`src/rtl/fb_pkg.sv`:
```
`default_nettype none
// ============================================================================
//  Module      : fb_pkg
//  Description : Shared constants, types and the colour-expansion helper for
//                the frame-buffer arbiter.
//                The frame buffer is RGB332 at 400x225, which is a 4x
//                downscale of the 1600x900 display raster.
//  Revision    : 1.0 - initial release
// ============================================================================
package fb_pkg;

  localparam int FB_W     = 400;   // frame-buffer width in pixels
  localparam int FB_H     = 225;   // frame-buffer height in pixels
  localparam int SCALE_SH = 2;     // screen-to-buffer downscale shift
  localparam int ADDR_W   = 17;    // SRAM address width (FB_W*FB_H <= 2**ADDR_W)
  localparam int DATA_W   = 8;     // SRAM word width (RGB332)
  localparam int SCREEN_W = 1600;  // visible screen width
  localparam int SCREEN_H = 900;   // visible screen height

  // One frame-buffer word.
  typedef struct packed {
    logic [2:0] r;
    logic [2:0] g;
    logic [1:0] b;
  } rgb332_t;

  // What a display slot turns into two cycles later.
  typedef enum logic [1:0] {
    SLOT_READ  = 2'd0,  // colour comes from the SRAM read port
    SLOT_HIT   = 2'd1,  // colour comes from the held copy of the last read
    SLOT_BLACK = 2'd2   // off-screen position: black
  } slot_kind_e;

  // Replicate the MSBs so that full-scale RGB332 maps to full-scale RGB888.
  function automatic logic [23:0] rgb332_to_rgb888(input rgb332_t c);
    return {c.r, c.r, c.r[2:1], c.g, c.g, c.g[2:1], c.b, c.b, c.b, c.b};
  endfunction

endpackage
`default_nettype wire

```
`src/rtl/fb_rr_arb2.sv`:
```
`default_nettype none
// ============================================================================
//  Module      : fb_rr_arb2
//  Description : Two-requester round-robin arbiter.
//                It issues a grant only while i_en is high. When both
//                requesters are active, the pointer selects the winner.
//                The pointer moves past the granted requester, so it only
//                changes when a grant is given.
//  Ports       : i_clk, i_rst  - clock, synchronous active-high reset
//                i_en          - arbitration allowed this cycle
//                i_req[1:0]    - request per requester
//                o_gnt[1:0]    - one-hot grant (combinational)
//  Revision    : 1.0 - initial release
// ============================================================================
module fb_rr_arb2 (
  input  logic       i_clk,
  input  logic       i_rst,
  input  logic       i_en,
  input  logic [1:0] i_req,
  output logic [1:0] o_gnt
);

  // 0: requester 0 has priority on a tie, 1: requester 1 has priority
  logic ptr_q;
  logic ptr_d;

  always_comb begin
    o_gnt = 2'b00;
    ptr_d = ptr_q;
    if (i_en) begin
      if (i_req == 2'b11) begin
        o_gnt = ptr_q ? 2'b10 : 2'b01;
      end else begin
        o_gnt = i_req;
      end
    end
    if (o_gnt[0]) begin
      ptr_d = 1'b1;
    end else if (o_gnt[1]) begin
      ptr_d = 1'b0;
    end
  end

  always_ff @(posedge i_clk) begin
    if (i_rst) begin
      ptr_q <= 1'b0;
    end else begin
      ptr_q <= ptr_d;
    end
  end

endmodule
`default_nettype wire

```
`src/rtl/fb_arbiter.sv`:
```
`default_nettype none
// ============================================================================
//  Module      : fb_arbiter
//  Description : Shares a single-port synchronous frame-buffer SRAM between
//                the display fetch and two game-logic writers.
//                The display has absolute priority. If a display request
//                reads the same word as the previous read, the SRAM slot is
//                given to the writers instead. Each fetched RGB332 word is
//                expanded to 24-bit colour with a fixed two-cycle latency.
//  Ports       : i_clk, i_rst                 - clock, sync active-high reset
//                i_pos_valid, i_H_pos, i_V_pos - display fetch position
//                o_color, o_color_valid        - expanded colour to VGA
//                i_wN_valid/addr/data, o_wN_ready - writer handshakes (N=0,1)
//                o_mem_en/we/addr/wdata, i_mem_rdata - SRAM interface
//  Revision    : 1.0 - initial release
// ============================================================================
module fb_arbiter
  import fb_pkg::*;
(
  input  logic              i_clk,
  input  logic              i_rst,
  input  logic              i_pos_valid,
  input  logic [10:0]       i_H_pos,
  input  logic [9:0]        i_V_pos,
  output logic [23:0]       o_color,
  output logic              o_color_valid,
  input  logic              i_w0_valid,
  input  logic [ADDR_W-1:0] i_w0_addr,
  input  logic [DATA_W-1:0] i_w0_data,
  output logic              o_w0_ready,
  input  logic              i_w1_valid,
  input  logic [ADDR_W-1:0] i_w1_addr,
  input  logic [DATA_W-1:0] i_w1_data,
  output logic              o_w1_ready,
  output logic              o_mem_en,
  output logic              o_mem_we,
  output logic [ADDR_W-1:0] o_mem_addr,
  output logic [DATA_W-1:0] o_mem_wdata,
  input  logic [DATA_W-1:0] i_mem_rdata
);

  logic [ADDR_W-1:0] fa;
  logic              in_range;
  logic              hit;
  logic              disp_read;
  logic              arb_en;
  logic [1:0]        gnt;

  logic              mem_en_q,    mem_en_d;
  logic              mem_we_q,    mem_we_d;
  logic [ADDR_W-1:0] mem_addr_q,  mem_addr_d;
  logic [DATA_W-1:0] mem_wdata_q, mem_wdata_d;
  logic              cache_valid_q, cache_valid_d;
  logic [ADDR_W-1:0] cache_addr_q,  cache_addr_d;
  logic              s1_valid_q, s1_valid_d;
  slot_kind_e        s1_kind_q,  s1_kind_d;
  logic              s2_valid_q, s2_valid_d;
  slot_kind_e        s2_kind_q,  s2_kind_d;
  logic [DATA_W-1:0] data_q,  data_d;
  logic [23:0]       color_q, color_d;
  logic              color_valid_q, color_valid_d;

  // Display request decode. The address wraps by truncation to ADDR_W.
  always_comb begin
    fa = ADDR_W'(i_V_pos >> SCALE_SH) * ADDR_W'(FB_W) + ADDR_W'(i_H_pos >> SCALE_SH);
    in_range  = (i_H_pos < 11'(SCREEN_W)) && (i_V_pos < 10'(SCREEN_H));
    hit       = cache_valid_q && (fa == cache_addr_q);
    disp_read = i_pos_valid && in_range && !hit && !i_rst;
    // Writers use every cycle the display does not need, including hit
    // slots, off-screen slots and blanking.
    arb_en    = !disp_read && !i_rst;
  end

  fb_rr_arb2 u_rr (
    .i_clk (i_clk),
    .i_rst (i_rst),
    .i_en  (arb_en),
    .i_req ({i_w1_valid, i_w0_valid}),
    .o_gnt (gnt)
  );

  assign o_w0_ready = gnt[0];
  assign o_w1_ready = gnt[1];

  always_comb begin
    mem_en_d    = disp_read || (gnt != 2'b00);
    mem_we_d    = (gnt != 2'b00);
    mem_addr_d  = disp_read ? fa : (gnt[1] ? i_w1_addr : i_w0_addr);
    mem_wdata_d = gnt[1] ? i_w1_data : i_w0_data;

    // A display read and a write are never in the same cycle. Therefore a
    // load of a new cached address and an invalidation cannot conflict.
    cache_valid_d = cache_valid_q;
    cache_addr_d  = cache_addr_q;
    if (disp_read) begin
      cache_valid_d = 1'b1;
      cache_addr_d  = fa;
    end else if ((gnt[0] && (i_w0_addr == cache_addr_q)) ||
                 (gnt[1] && (i_w1_addr == cache_addr_q))) begin
      cache_valid_d = 1'b0;
    end

    // Two-stage slot pipeline. Its length matches the SRAM read latency,
    // so every slot kind leaves the pipeline exactly two edges after it
    // was sampled.
    s1_valid_d = i_pos_valid;
    s1_kind_d  = !in_range ? SLOT_BLACK : (hit ? SLOT_HIT : SLOT_READ);
    s2_valid_d = s1_valid_q;
    s2_kind_d  = s1_kind_q;

    color_valid_d = s2_valid_q;
    color_d       = 24'h0;
    data_d        = data_q;
    if (s2_valid_q) begin
      case (s2_kind_q)
        SLOT_READ: begin
          color_d = rgb332_to_rgb888(rgb332_t'(i_mem_rdata));
          data_d  = i_mem_rdata;
        end
        SLOT_HIT:  color_d = rgb332_to_rgb888(rgb332_t'(data_q));
        default:   color_d = 24'h0;
      endcase
    end
  end

  always_ff @(posedge i_clk) begin
    if (i_rst) begin
      mem_en_q      <= 1'b0;
      mem_we_q      <= 1'b0;
      mem_addr_q    <= '0;
      mem_wdata_q   <= '0;
      cache_valid_q <= 1'b0;
      cache_addr_q  <= '0;
      s1_valid_q    <= 1'b0;
      s1_kind_q     <= SLOT_READ;
      s2_valid_q    <= 1'b0;
      s2_kind_q     <= SLOT_READ;
      data_q        <= '0;
      color_q       <= 24'h0;
      color_valid_q <= 1'b0;
    end else begin
      mem_en_q      <= mem_en_d;
      mem_we_q      <= mem_we_d;
      mem_addr_q    <= mem_addr_d;
      mem_wdata_q   <= mem_wdata_d;
      cache_valid_q <= cache_valid_d;
      cache_addr_q  <= cache_addr_d;
      s1_valid_q    <= s1_valid_d;
      s1_kind_q     <= s1_kind_d;
      s2_valid_q    <= s2_valid_d;
      s2_kind_q     <= s2_kind_d;
      data_q        <= data_d;
      color_q       <= color_d;
      color_valid_q <= color_valid_d;
    end
  end

  assign o_mem_en      = mem_en_q;
  assign o_mem_we      = mem_we_q;
  assign o_mem_addr    = mem_addr_q;
  assign o_mem_wdata   = mem_wdata_q;
  assign o_color       = color_q;
  assign o_color_valid = color_valid_q;

endmodule
`default_nettype wire

```
`config.mk`:
```
export PLATFORM = asap7
export DESIGN_NAME = fb_arbiter
export DESIGN_NICKNAME = d
export VERILOG_FILES = /design/src/rtl/fb_pkg.sv /design/src/rtl/fb_rr_arb2.sv /design/src/rtl/fb_arbiter.sv
export SDC_FILE = /design/constraint.sdc
export NUM_CORES = 1
export LEC_CHECK = 0
export BUFFER_PORTS_ARGS = -buffer_cell BUFx2_ASAP7_75t_R
export CAP_MARGIN = 30
export CORE_ASPECT_RATIO = 1.5
export CORE_MARGIN = 1
export CORE_UTILIZATION = 35
export CORNER = TC
export CTS_CLUSTER_SIZE = 8
export DETAILED_ROUTE_END_ITERATION = 12
export PLACE_DENSITY_LB_ADDON = 0.3
export SYNTH_ARGS = -nofsm -noshare
export SYNTH_HDL_FRONTEND = slang
export SYNTH_SLANG_ARGS = --single-unit
```
`constraint.sdc`:
```
# times in ps, capacitances in fF
create_clock -name i_clk -period 2050 [get_ports i_clk]
set_input_delay 410 -clock i_clk [delete_from_list [all_inputs] [get_ports i_clk]]
set_output_delay 410 -clock i_clk [all_outputs]
set_load 5 [all_outputs]
```
==> results of run 1 <==
[area by class of cell]
class,count,share of cell area [%]
inverter,72,3.59
sequential,69,22.7
clock inverter,2,0.198
timing repair buffer,136,11.2
multi-input combinational,427,55.4
tap,132,4.35
clock buffer,14,2.52
[sequential cells by signal, indices dropped and copies added, names as in the netlist]
signal         cells
cache_addr_q      17
o_mem_wdata        8
u_rr.ptr_q         1
s1_kind_q          2
o_color            8
color_valid_d      1
cache_valid_q      1
s1_valid_q         1
o_color_valid      1
s2_kind_q          2
o_mem_en           1
o_mem_addr        17
o_mem_we           1
data_q             8
[logic make-up (layout without fill, tap and decap cells)]
family	Yosys count	after routing	synth area share, %
AND/OR/NAND/NOR	191	191	23.2
flip-flops	69	69	26.4
adder cells (fa/ha/maj)	9	9	2.03
AO/OA/AOI/OAI	162	162	25.3
buffers and inverters	119	224	9.36
XOR/XNOR	65	65	13.7
[worst min path at each step]
stage | slack (ps) | startpoint | cells after the start | endpoint
global placement | 49 | s1_kind_q[0] | 1 | s2_kind_q[0]
global route | 51 | s1_valid_q | 1 | color_valid_d
detailed placement | 49 | s1_kind_q[1] | 1 | s2_kind_q[1]
floorplan | 49 | s1_valid_q | 1 | color_valid_d
CTS | 49 | s1_kind_q[1] | 1 | s2_kind_q[1]
finish | 49 | s1_valid_q | 1 | color_valid_d
[cell usage in the layout, fill, tap and decap left out, types with 8 or more instances in the layout]
| cell | netlist | routed |
|---|---|---|
| NOR2x1 | 25 | 25 |
| BUFx4 | 0 | 9 |
| XNOR2x2 | 42 | 42 |
| OR3x1 | 15 | 15 |
| OAI21x1 | 23 | 23 |
| OA21x2 | 9 | 9 |
| INVx1 | 71 | 71 |
| OR4x1 | 12 | 12 |
| AND4x1 | 9 | 9 |
| AO21x2 | 8 | 8 |
| OR2x2 | 16 | 16 |
| AOI211x1 | 9 | 9 |
| BUFx2 | 36 | 133 |
| AOI21x1 | 21 | 21 |
| AND2x2 | 25 | 25 |
| DFFHQNx1 | 69 | 69 |
| AND3x1 | 21 | 21 |
| NAND2x1 | 52 | 52 |
| OA211x2 | 31 | 31 |
| AO21x1 | 38 | 38 |
| XOR2x2 | 20 | 20 |
[power groups by stage]
stage	sequential (mW)	clock (mW)	combinational (mW)
floorplan	0.0470	0	0.0411
global placement	0.0476	0	0.0482
detailed placement	0.0476	0	0.0487
CTS	0.0460	0.0374	0.0489
global route	0.0462	0.0385	0.0510
finish	0.0460	0.0370	0.0487
[synthesized netlist by cell type (all sizes together), types with 12 or more instances]
library cell / n
AOI21: 21
OR2: 16
AND2: 26
NAND2: 53
DFFHQN: 69
AND3: 21
OR4: 12
OR3: 15
XNOR2: 44
BUF: 47
OAI21: 23
XOR2: 21
INV: 72
NOR2: 25
OA211: 31
AO21: 46
[through the flow]
step | util (%) | hold slack [ps] | power [mW] | cell area [um2] | setup slack, ps
2_1_floorplan | - | 48.9 | 0.0881 | 76.3 | 590
3_3_place_gp | 40.3 | 49.2 | 0.0958 | 86.1 | 441
3_5_place_dp | 40.3 | 49.3 | 0.0963 | 86.1 | 428
4_1_cts | 41.4 | 49.3 | 0.132 | 88.5 | 425
5_1_grt | 41.4 | 50.6 | 0.136 | 88.5 | 394
6_report | 41.4 | 49.1 | 0.132 | 88.5 | 419
[metal layers]
| metal | share of wire (%) | track usage (%) | vias to the layer above |
|---|---|---|---|
| M7 | 0 | 0 | - |
| M6 | 0 | 0 | 0 |
| M5 | 4.7 | 3.02 | 0 |
| M4 | 8.2 | 2.12 | 58 |
| M3 | 53 | 16.1 | 277 |
| M2 | 34 | 13.7 | 2882 |
| M1 | - | - | 2262 |
==> impl_results.md, run 1 <==
- Outcome: completed
- CTS Hold Buffers Added: 0
- Clk slew on worst S/H paths: 22 ps
- DRT antenna net count: 0
- Ys flop type: DFFHQNx1
- Top cells by area, synth: DFFHQNx1 26%, XNOR2x2 8.8%, NAND2x1 6.0%, OA211x2 4.7%, AO21x1 4.4%
- DRT iter0 DRCs: 108
- Max-slew violations: 0
- Crit path largest cell delay: 75 ps
- Wire length per cell: 1.97 um
- Tmin final: 1631 ps
- Critical R2R Launch: cache_addr_q[0]
- Vias in the first global route: 5412
- Worst-Skew Late Latency: 65 ps
- M2 WL: 577 um
- CTS Buf Count: 9
- Static leakage: 71.3 nW
- Gr usage total: 7.23%
- Post-CTS Setup Bufs: 0
- Maxcap violations: 0
- Mean Syn Cell Area: 0.124 um2
- Sequential Area: 20.1 um2
- Syn Nets: 704
- Post-route clock period utilization: 79.6%
- Post-synthesis sequential area ratio: 26.4%
- Starting Density: 35.7%
- First-pass GRT wire length: 2.60 mm
- Share of cells above drive strength 1: 44.3%
- Crit path kind: input pin to output port
- CTS tree: built
- Post-CTS sizing: 0
- Setup crit end: o_w1_ready
- Fmax: 0.613 GHz
- CP Max Fanout: 62
- Final Skew: 4.79 ps
- H-tree depth: 3
- Worst path top cell family by delay: simple AND/OR/NAND/NOR gates
- Worst slew margin: 22.4%
- Sw frac: 32.5%
- Synth area leader: DFFHQNx1
- IO buf count: 133
- P&R area growth vs syn: 16.1%
- #FFs+latches synth: 69
- CP Buf/Inv Count: 6
- Worst R2R Path Depth: 11
- Multi-input gate area: 49.0 um2
- GRT overflow: 0
- WL final: 1.68 mm
- RSZ-0062 raised after global routing: no
- Gate power share: 37.0%
- Rows: 66
- Placed insts: 836
- Fin cells: 852
- Reg2Reg Setup Slack: 1516 ps
- M3 wire length: 887 um
- Clk buf depth: 2
- CP startpoint kind: input pin
- Critical path arrival: 1221 ps
- GPL Wtd Cong: 0.565
- Cells after Synth: 615
- CTS Root Cell: BUFx4
- Final setup TNS: 0 ps
- CP cell instances: BUFx2 -> INVx1 -> AND2x2 -> XNOR2x2 -> XNOR2x2 -> FAx1 -> INVx1 -> FAx1 -> INVx1 -> NAND2x1 -> AO21x1 -> AND4x1 -> XNOR2x2 -> OR2x2 -> OR5x2 -> OAI21x1 -> XOR2x1 -> AO31x2 -> BUFx3 -> AND3x1 -> BUFx2
- Ys async rst share: 0%
- Post-synthesis cell area: 76.3 um2
- Internal cell power: 0.0889 mW
- Final setup viols: 0
- Drt pass-1 iters: 4
- Critical R2R Capture: o_mem_wdata[6]
- Drc violations: 0
- Yosys cell types: 45
- Core area: 214 um2
- Nets: 804
- Sw Pwr: 0.0427 mW
- Vias per std cell: 6.43
- M4 wire len: 138 um
- Die area: 282 um2
- Vias: 5479
- Power per cell area: 1490 mW/mm2
- Area share of the largest cell type after synthesis: 26.4%
- Worst setup EP type: output port
- Hold Fails Final Rpt: 0
- I/O pins: 138
- Clk pwr share: 28.1%
- Post-DP HPWL: 1.39 mm
- VDD IR max: 0.425 mV
- Crit-path slowest cell: AND3x1
- Largest net degree at the start of global routing: 63
- Req. time, crit path: 1640 ps
- Filler cell count: 1087
- Worst path depth: 21
- Worst hold-check path type: register to register
- Die height: 20.1 um
- Sequential power share: 34.9%
- Worst Tran Pin Value: 248 ps
- Synth Warn #: 1
- Width of the chip: 14.1 um
- Antenna diodes: 0
- Worst Setup SP: i_V_pos[2]
- Clock Sinks: 69
No activity file was read; power rests on OpenSTA's default activity.
==> inputs of run 2 (changes only) <==
- clock period: 2050 -> 1690 ps (I/O delays scaled with it)
==> run 2 against run 1 <==
Sequential power up 21%. Setup slack got worse by 120 ps. Cell count shrank 0.12%. Total power grew 17%. Worst hold slack lost 0.059 ps. Largest cell class unchanged. Non-clock buffer count is the same.
==> impl_results.md, run 2 (synthesis results as in run 1) <==
- Max-slew violations: 0 (unchanged)
- Clock Sinks: 69 (unchanged)
- Width of the chip: 14.1 um (unchanged)
- Sw frac: 32.6% (+0.18 points)
- IO buf count: 133 (unchanged)
- Pre-CTS setup slack: 306 ps (-122 ps)
- Final setup TNS: 0 ps (unchanged)
- Tmin final: 1387 ps
- Power per cell area: 1750 mW/mm2 (+18%)
- Worst Tran Pin Value: 187 ps (-60.8 ps)
- H-tree depth: 3 (unchanged)
- Gate power share: 38.1% (+1.1 points)
- GPL Wtd Cong: 0.570 (+0.88%)
- Clk pwr share: 25.7% (-2.4 points)
- Final Skew: 3.76 ps (-1.03 ps)
- Vias: 5585 (+1.9%)
- Vias in the first global route: 5476 (+1.2%)
- WL final: 1.67 mm (-0.65%)
- CP Max Fanout: 11 (-82%)
- Worst hold-check path type: register to register
- Fmax: 0.721 GHz
- Post-route clock period utilization: 82.1%
- I/O pins: 138 (unchanged)
- Post-CTS sizing: 0 (unchanged)
- Largest net degree at the start of global routing: 55 (-13%)
- Most frequent cells in the layout: 133 x BUFx2, 71 x INVx1, 69 x DFFHQNx1, 52 x NAND2x1, 42 x XNOR2x2
- Sw Pwr: 0.0504 mW (+18%)
- Die height: 20.1 um (unchanged)
- Placed insts: 836 (unchanged)
- Starting Density: 35.7% (unchanged)
- Antenna diodes: 0 (unchanged)
- Static leakage: 70.8 nW (-0.75%)
- Filler cell count: 1098 (+1.0%)
- CTS Buf Count: 9 (unchanged)
- Outcome: completed
- First-pass GRT wire length: 2.61 mm (about the same)
- Post-CTS Setup Bufs: 0 (unchanged)
- Req. time, crit path: 1352 ps (-288 ps)
- CP startpoint kind: input pin
- Final setup viols: 0 (unchanged)
- CTS Root Cell: BUFx4
- Vias per std cell: 6.56 (+2.1%)
- Hold Fails Final Rpt: 0 (unchanged)
- Die area: 282 um2 (unchanged)
- Rows: 66 (unchanged)
- Clk slew on worst S/H paths: 21 ps (about the same)
- Worst setup EP type: output port
- Share of cells above drive strength 1: 44.2% (-0.077 points)
- Worst slew margin: 41.4% (+19 points)
- Final worst slack: 303 ps (-116 ps)
- Design area: 88.2 um2 (-0.38%)
- VDD IR max: 0.483 mV (+14%)
- RSZ-0062 raised after global routing: no
- P&R area growth vs syn: 15.6%
- CTS tree: built
- Maxcap violations: 0 (unchanged)
- GRT overflow: 0 (unchanged)
- Crit path kind: input pin to output port
- Drc violations: 0 (unchanged)
- Nets: 804 (unchanged)
- CTS Hold Buffers Added: 0 (unchanged)
- Core area: 214 um2 (unchanged)
- Placed cell area: 86.1 um2 (unchanged)
- DRT iter0 DRCs: 98 (-9.3%)
- DRT antenna net count: 0 (unchanged)
- Total power: 0.155 mW (+17%)
- Gr usage total: 7.20% (-0.028 points)
- Drt pass-1 iters: 4 (unchanged)
- Fin cells: 851 (-0.12%)
- Sequential power share: 36.1% (+1.2 points)
- Most common cell after layout, fill and taps aside: BUFx2
- Critical path arrival: 1049 ps (-172 ps)
- Wire length per cell: 1.96 um (-0.54%)
- Worst-Skew Late Latency: 63 ps (about the same)
- Internal cell power: 0.104 mW (+17%)
- Post-DP HPWL: 1.38 mm (-0.56%)
- Clk buf depth: 2 (unchanged)
## run 2: cell count changes in the layout (fill, tap and decap cells not counted)
cell,delta
BUFx24,-1
INVx5,-1
BUFx10,+1
## run 2: metrics by stage
| stage | hold slack, ps | util [%] |
|---|---|---|
| after floorplan | 48.9 | - |
| after global placement | 49.1 | 40.3 |
| after detailed placement | 49.2 | 40.3 |
| after CTS | 49.1 | 41.3 |
| after global routing | 50.0 | 41.3 |
| final | 49.0 | 41.3 |
## run 2: critical path, cell delays in order
cell and delay, ps:
BUFx2 30, INVx1 17, AND2x2 25, XNOR2x2 29
XNOR2x2 38, FAx1 33, INVx1 23, FAx1 52
INVx1 34, NAND2x1 23, AO21x1 19, AND4x1 42
XNOR2x2 46, OR2x2 25, OR5x2 68, OAI21x1 28
XOR2x1 31, AO31x2 42, AND2x2 42, AND3x1 30
BUFx2 29
## run 2: power by group through the flow
stage                     Combinational (mW)  Sequential [mW]  Clock [mW]
after floorplan                       0.0498           0.0570           0
after global placement                0.0584           0.0577           0
after detailed placement              0.0590           0.0578           0
after CTS                             0.0591           0.0558      0.0404
after global routing                  0.0617           0.0560      0.0417
final                                 0.0589           0.0558      0.0397
## run 2: layer usage
layer,vias to the layer above,track usage (%),wire length (um)
M7,-,0,0
M3,246,15.9,874
M5,0,3.09,81
M1,2260,-,-
M2,3017,14.0,588
M6,0,0,0
M4,62,1.89,127
## run 2: worst paths after layout
| kind | from | end | slack (ps) | cells after the start |
|---|---|---|---|---|
| hold / removal | s1_kind_q[1] | s2_kind_q[1] | 49 | 1 |
| setup / recovery | i_V_pos[2] | o_w0_ready | 303 | 21 |
| hold reg to reg | s1_kind_q[1] | s2_kind_q[1] | 49 | 1 |
| setup reg to reg | cache_addr_q[0] | cache_addr_q[5] | 1182 | 11 |
## run 2: final cells by class
type / count / area [um2] / share of cell area (%)
Tap cell: 132 / 3.85 / 4.36
Clock inverter: 1 / 0.0729 / 0.0826
Clock buffer: 14 / 2.00 / 2.26
Multi-Input combinational cell: 427 / 49.0 / 55.6
Timing Repair Buffer: 136 / 9.96 / 11.3
Sequential cell: 69 / 20.1 / 22.8
Inverter: 72 / 3.18 / 3.60
==> inputs of run 3 (changes only) <==
- clock period: 1690 -> 1170 ps (I/O delays scaled with it)
==> run 3 against run 2 <==
Clock power rose by 16%. Cell count is 0.59% higher. Largest cell class unchanged. Critical endpoint unchanged. Die area unchanged. Highest routed layer unchanged. Final area is essentially flat. Via count is 1.5% higher. Largest power group unchanged. Sequential share of layout area about the same.
==> impl_results.md, run 3 (synthesis results as in run 1) <==
- P&R area growth vs syn: 15.7% (about the same)
- Drc violations: 0 (unchanged)
- Nets: 809 (+0.62%)
- Vias in the first global route: 5469 (-0.13%)
- Vias per std cell: 6.62 (+0.88%)
- Filler cell count: 1050 (-4.4%)
- VDD IR max: 0.558 mV (+15%)
- Antenna diodes: 0 (unchanged)
- Drt pass-1 iters: 3 (-1)
- CTS Buf Count: 9 (unchanged)
- Final setup TNS: 0 ps (unchanged)
- Fmax: 0.874 GHz
- CP startpoint kind: input pin
- Largest net degree at the start of global routing: 49 (-11%)
- Most common cell after layout, fill and taps aside: BUFx2
- RSZ-0062 raised after global routing: no
- Static leakage: 70.7 nW (about the same)
- First-pass GRT wire length: 2.60 mm (-0.23%)
- Maxcap violations: 0 (unchanged)
- Vias: 5667 (+1.5%)
- Final Skew: 3.71 ps (-0.0428 ps)
- Max-slew violations: 0 (unchanged)
- CP Max Fanout: 10 (-1)
- Crit path kind: input pin to output port
- Clk pwr share: 21.7% (-4.0 points)
- Req. time, crit path: 936 ps (-416 ps)
- CTS tree: built
- I/O pins: 138 (unchanged)
- GPL Wtd Cong: 0.560 (-1.8%)
- Post-route clock period utilization: 97.7%
- Worst setup EP type: output port
- Post-CTS Setup Bufs: 0 (unchanged)
- Worst slew margin: 23.1% (-18 points)
- Tmin final: 1144 ps
- CTS Hold Buffers Added: 0 (unchanged)
- Final worst slack: 26.4 ps (-277 ps)
- Power per cell area: 2410 mW/mm2 (+37%)
- Rows: 66 (unchanged)
- Sw frac: 34.3% (+1.6 points)
- Clk slew on worst S/H paths: 23 ps (+2 ps)
- GRT overflow: 0 (unchanged)
- Share of cells above drive strength 1: 44.6% (+0.39 points)
- Core area: 214 um2 (unchanged)
- Final setup viols: 0 (unchanged)
- Starting Density: 35.7% (unchanged)
- Total power: 0.212 mW (+37%)
- Gate power share: 40.4% (+2.3 points)
- Sequential power share: 38.0% (+1.9 points)
- CTS Root Cell: BUFx4
- Clock Sinks: 69 (unchanged)
- Most frequent cells in the layout: 133 x BUFx2, 71 x INVx1, 69 x DFFHQNx1, 52 x NAND2x1, 42 x XNOR2x2
- Internal cell power: 0.140 mW (+34%)
- Worst-Skew Late Latency: 63 ps (about the same)
- DRT iter0 DRCs: 74 (-24%)
- Pre-CTS setup slack: 31.1 ps (-275 ps)
- Die area: 282 um2 (unchanged)
- Clk buf depth: 2 (unchanged)
- Wire length per cell: 1.95 um (-0.88%)
- Die height: 20.1 um (unchanged)
- Sw Pwr: 0.0728 mW (+44%)
- WL final: 1.67 mm (-0.30%)
- Worst Tran Pin Value: 246 ps (+58.8 ps)
- Critical path arrival: 910 ps (-139 ps)
- Width of the chip: 14.1 um (unchanged)
- DRT antenna net count: 0 (unchanged)
- Outcome: completed
- Hold Fails Final Rpt: 0 (unchanged)
- Gr usage total: 7.17% (-0.027 points)
- IO buf count: 133 (unchanged)
- Post-CTS sizing: 0 (unchanged)
- Worst hold-check path type: register to register
- Post-DP HPWL: 1.40 mm (+0.98%)
- H-tree depth: 3 (unchanged)
==> run 3: cell types whose count changed in the layout (fill, tap and decap cells not counted) <==
cell    before  now
BUFx6f       0    2
INVx3        2    4
BUFx24       1    0
BUFx10       2    1
BUFx3        3    6
==> run 3: worst paths after layout <==
check,from,to,slack [ps],depth (start not counted)
worst max-delay path,i_V_pos[3],o_w0_ready,26,21
worst min-delay path,s1_valid_q,color_valid_d,46,1
worst max register to register,cache_addr_q[0],o_mem_addr[5],684,11
worst min register to register,s1_valid_q,color_valid_d,46,1
==> run 3: through the flow <==
| step | util [%] | area (um2) | instances | hold slack (ps) |
|---|---|---|---|---|
| global route | 41.3 | 88.3 | 856 | 47.2 |
| floorplan | - | 76.3 | 615 | 48.9 |
| finish | 41.3 | 88.3 | 856 | 45.7 |
| global placement | 40.4 | 86.4 | 839 | 48.9 |
| CTS | 41.3 | 88.3 | 856 | 46.2 |
| detailed placement | 40.6 | 86.7 | 841 | 49.6 |
==> run 3: layout make-up <==
class	instances	area (um2)	share of cell area [%]
Clock inverter	3	0.219	0.248
Clock buffer	12	1.36	1.54
Tap cell	132	3.85	4.36
Multi-Input combinational cell	427	49.0	55.6
Timing Repair Buffer	141	10.5	11.9
Inverter	72	3.18	3.60
Sequential cell	69	20.1	22.8
==> run 3: worst max-delay path: stages <==
cell and delay, ps:
BUFx2 21, BUFx3 30, INVx1 19, AND2x2 25, OA21x2 26, FAx1 31, INVx1 23, FAx1 52
INVx1 34, NAND2x1 21, AO21x1 19, AND4x1 42, XNOR2x2 46, OR2x2 25, OR5x2 67, OAI21x1 29
XOR2x1 31, AO31x2 31, AND2x2 36, AND3x1 32, BUFx2 29
==> run 3: per-layer routing <==
metal | vias to the layer above | GRT usage, % | share of wire (%) | wire length [um]
M7 | - | 0 | 0 | 0
M6 | 0 | 0 | 0 | 0
M5 | 0 | 3.47 | 5.4 | 90
M4 | 62 | 1.54 | 7.2 | 120
M3 | 276 | 15.6 | 52 | 867
M2 | 3059 | 14.2 | 35 | 588
M1 | 2270 | - | - | -
==> run 3: power groups by stage <==
stage                     clock [mW]  sequential, mW  combinational (mW)
final                         0.0460          0.0806              0.0857
after detailed placement           0          0.0834              0.0859
after floorplan                    0          0.0823              0.0720
after global routing          0.0488          0.0810              0.0896
after CTS                     0.0465          0.0807              0.0861
after global placement             0          0.0834              0.0848
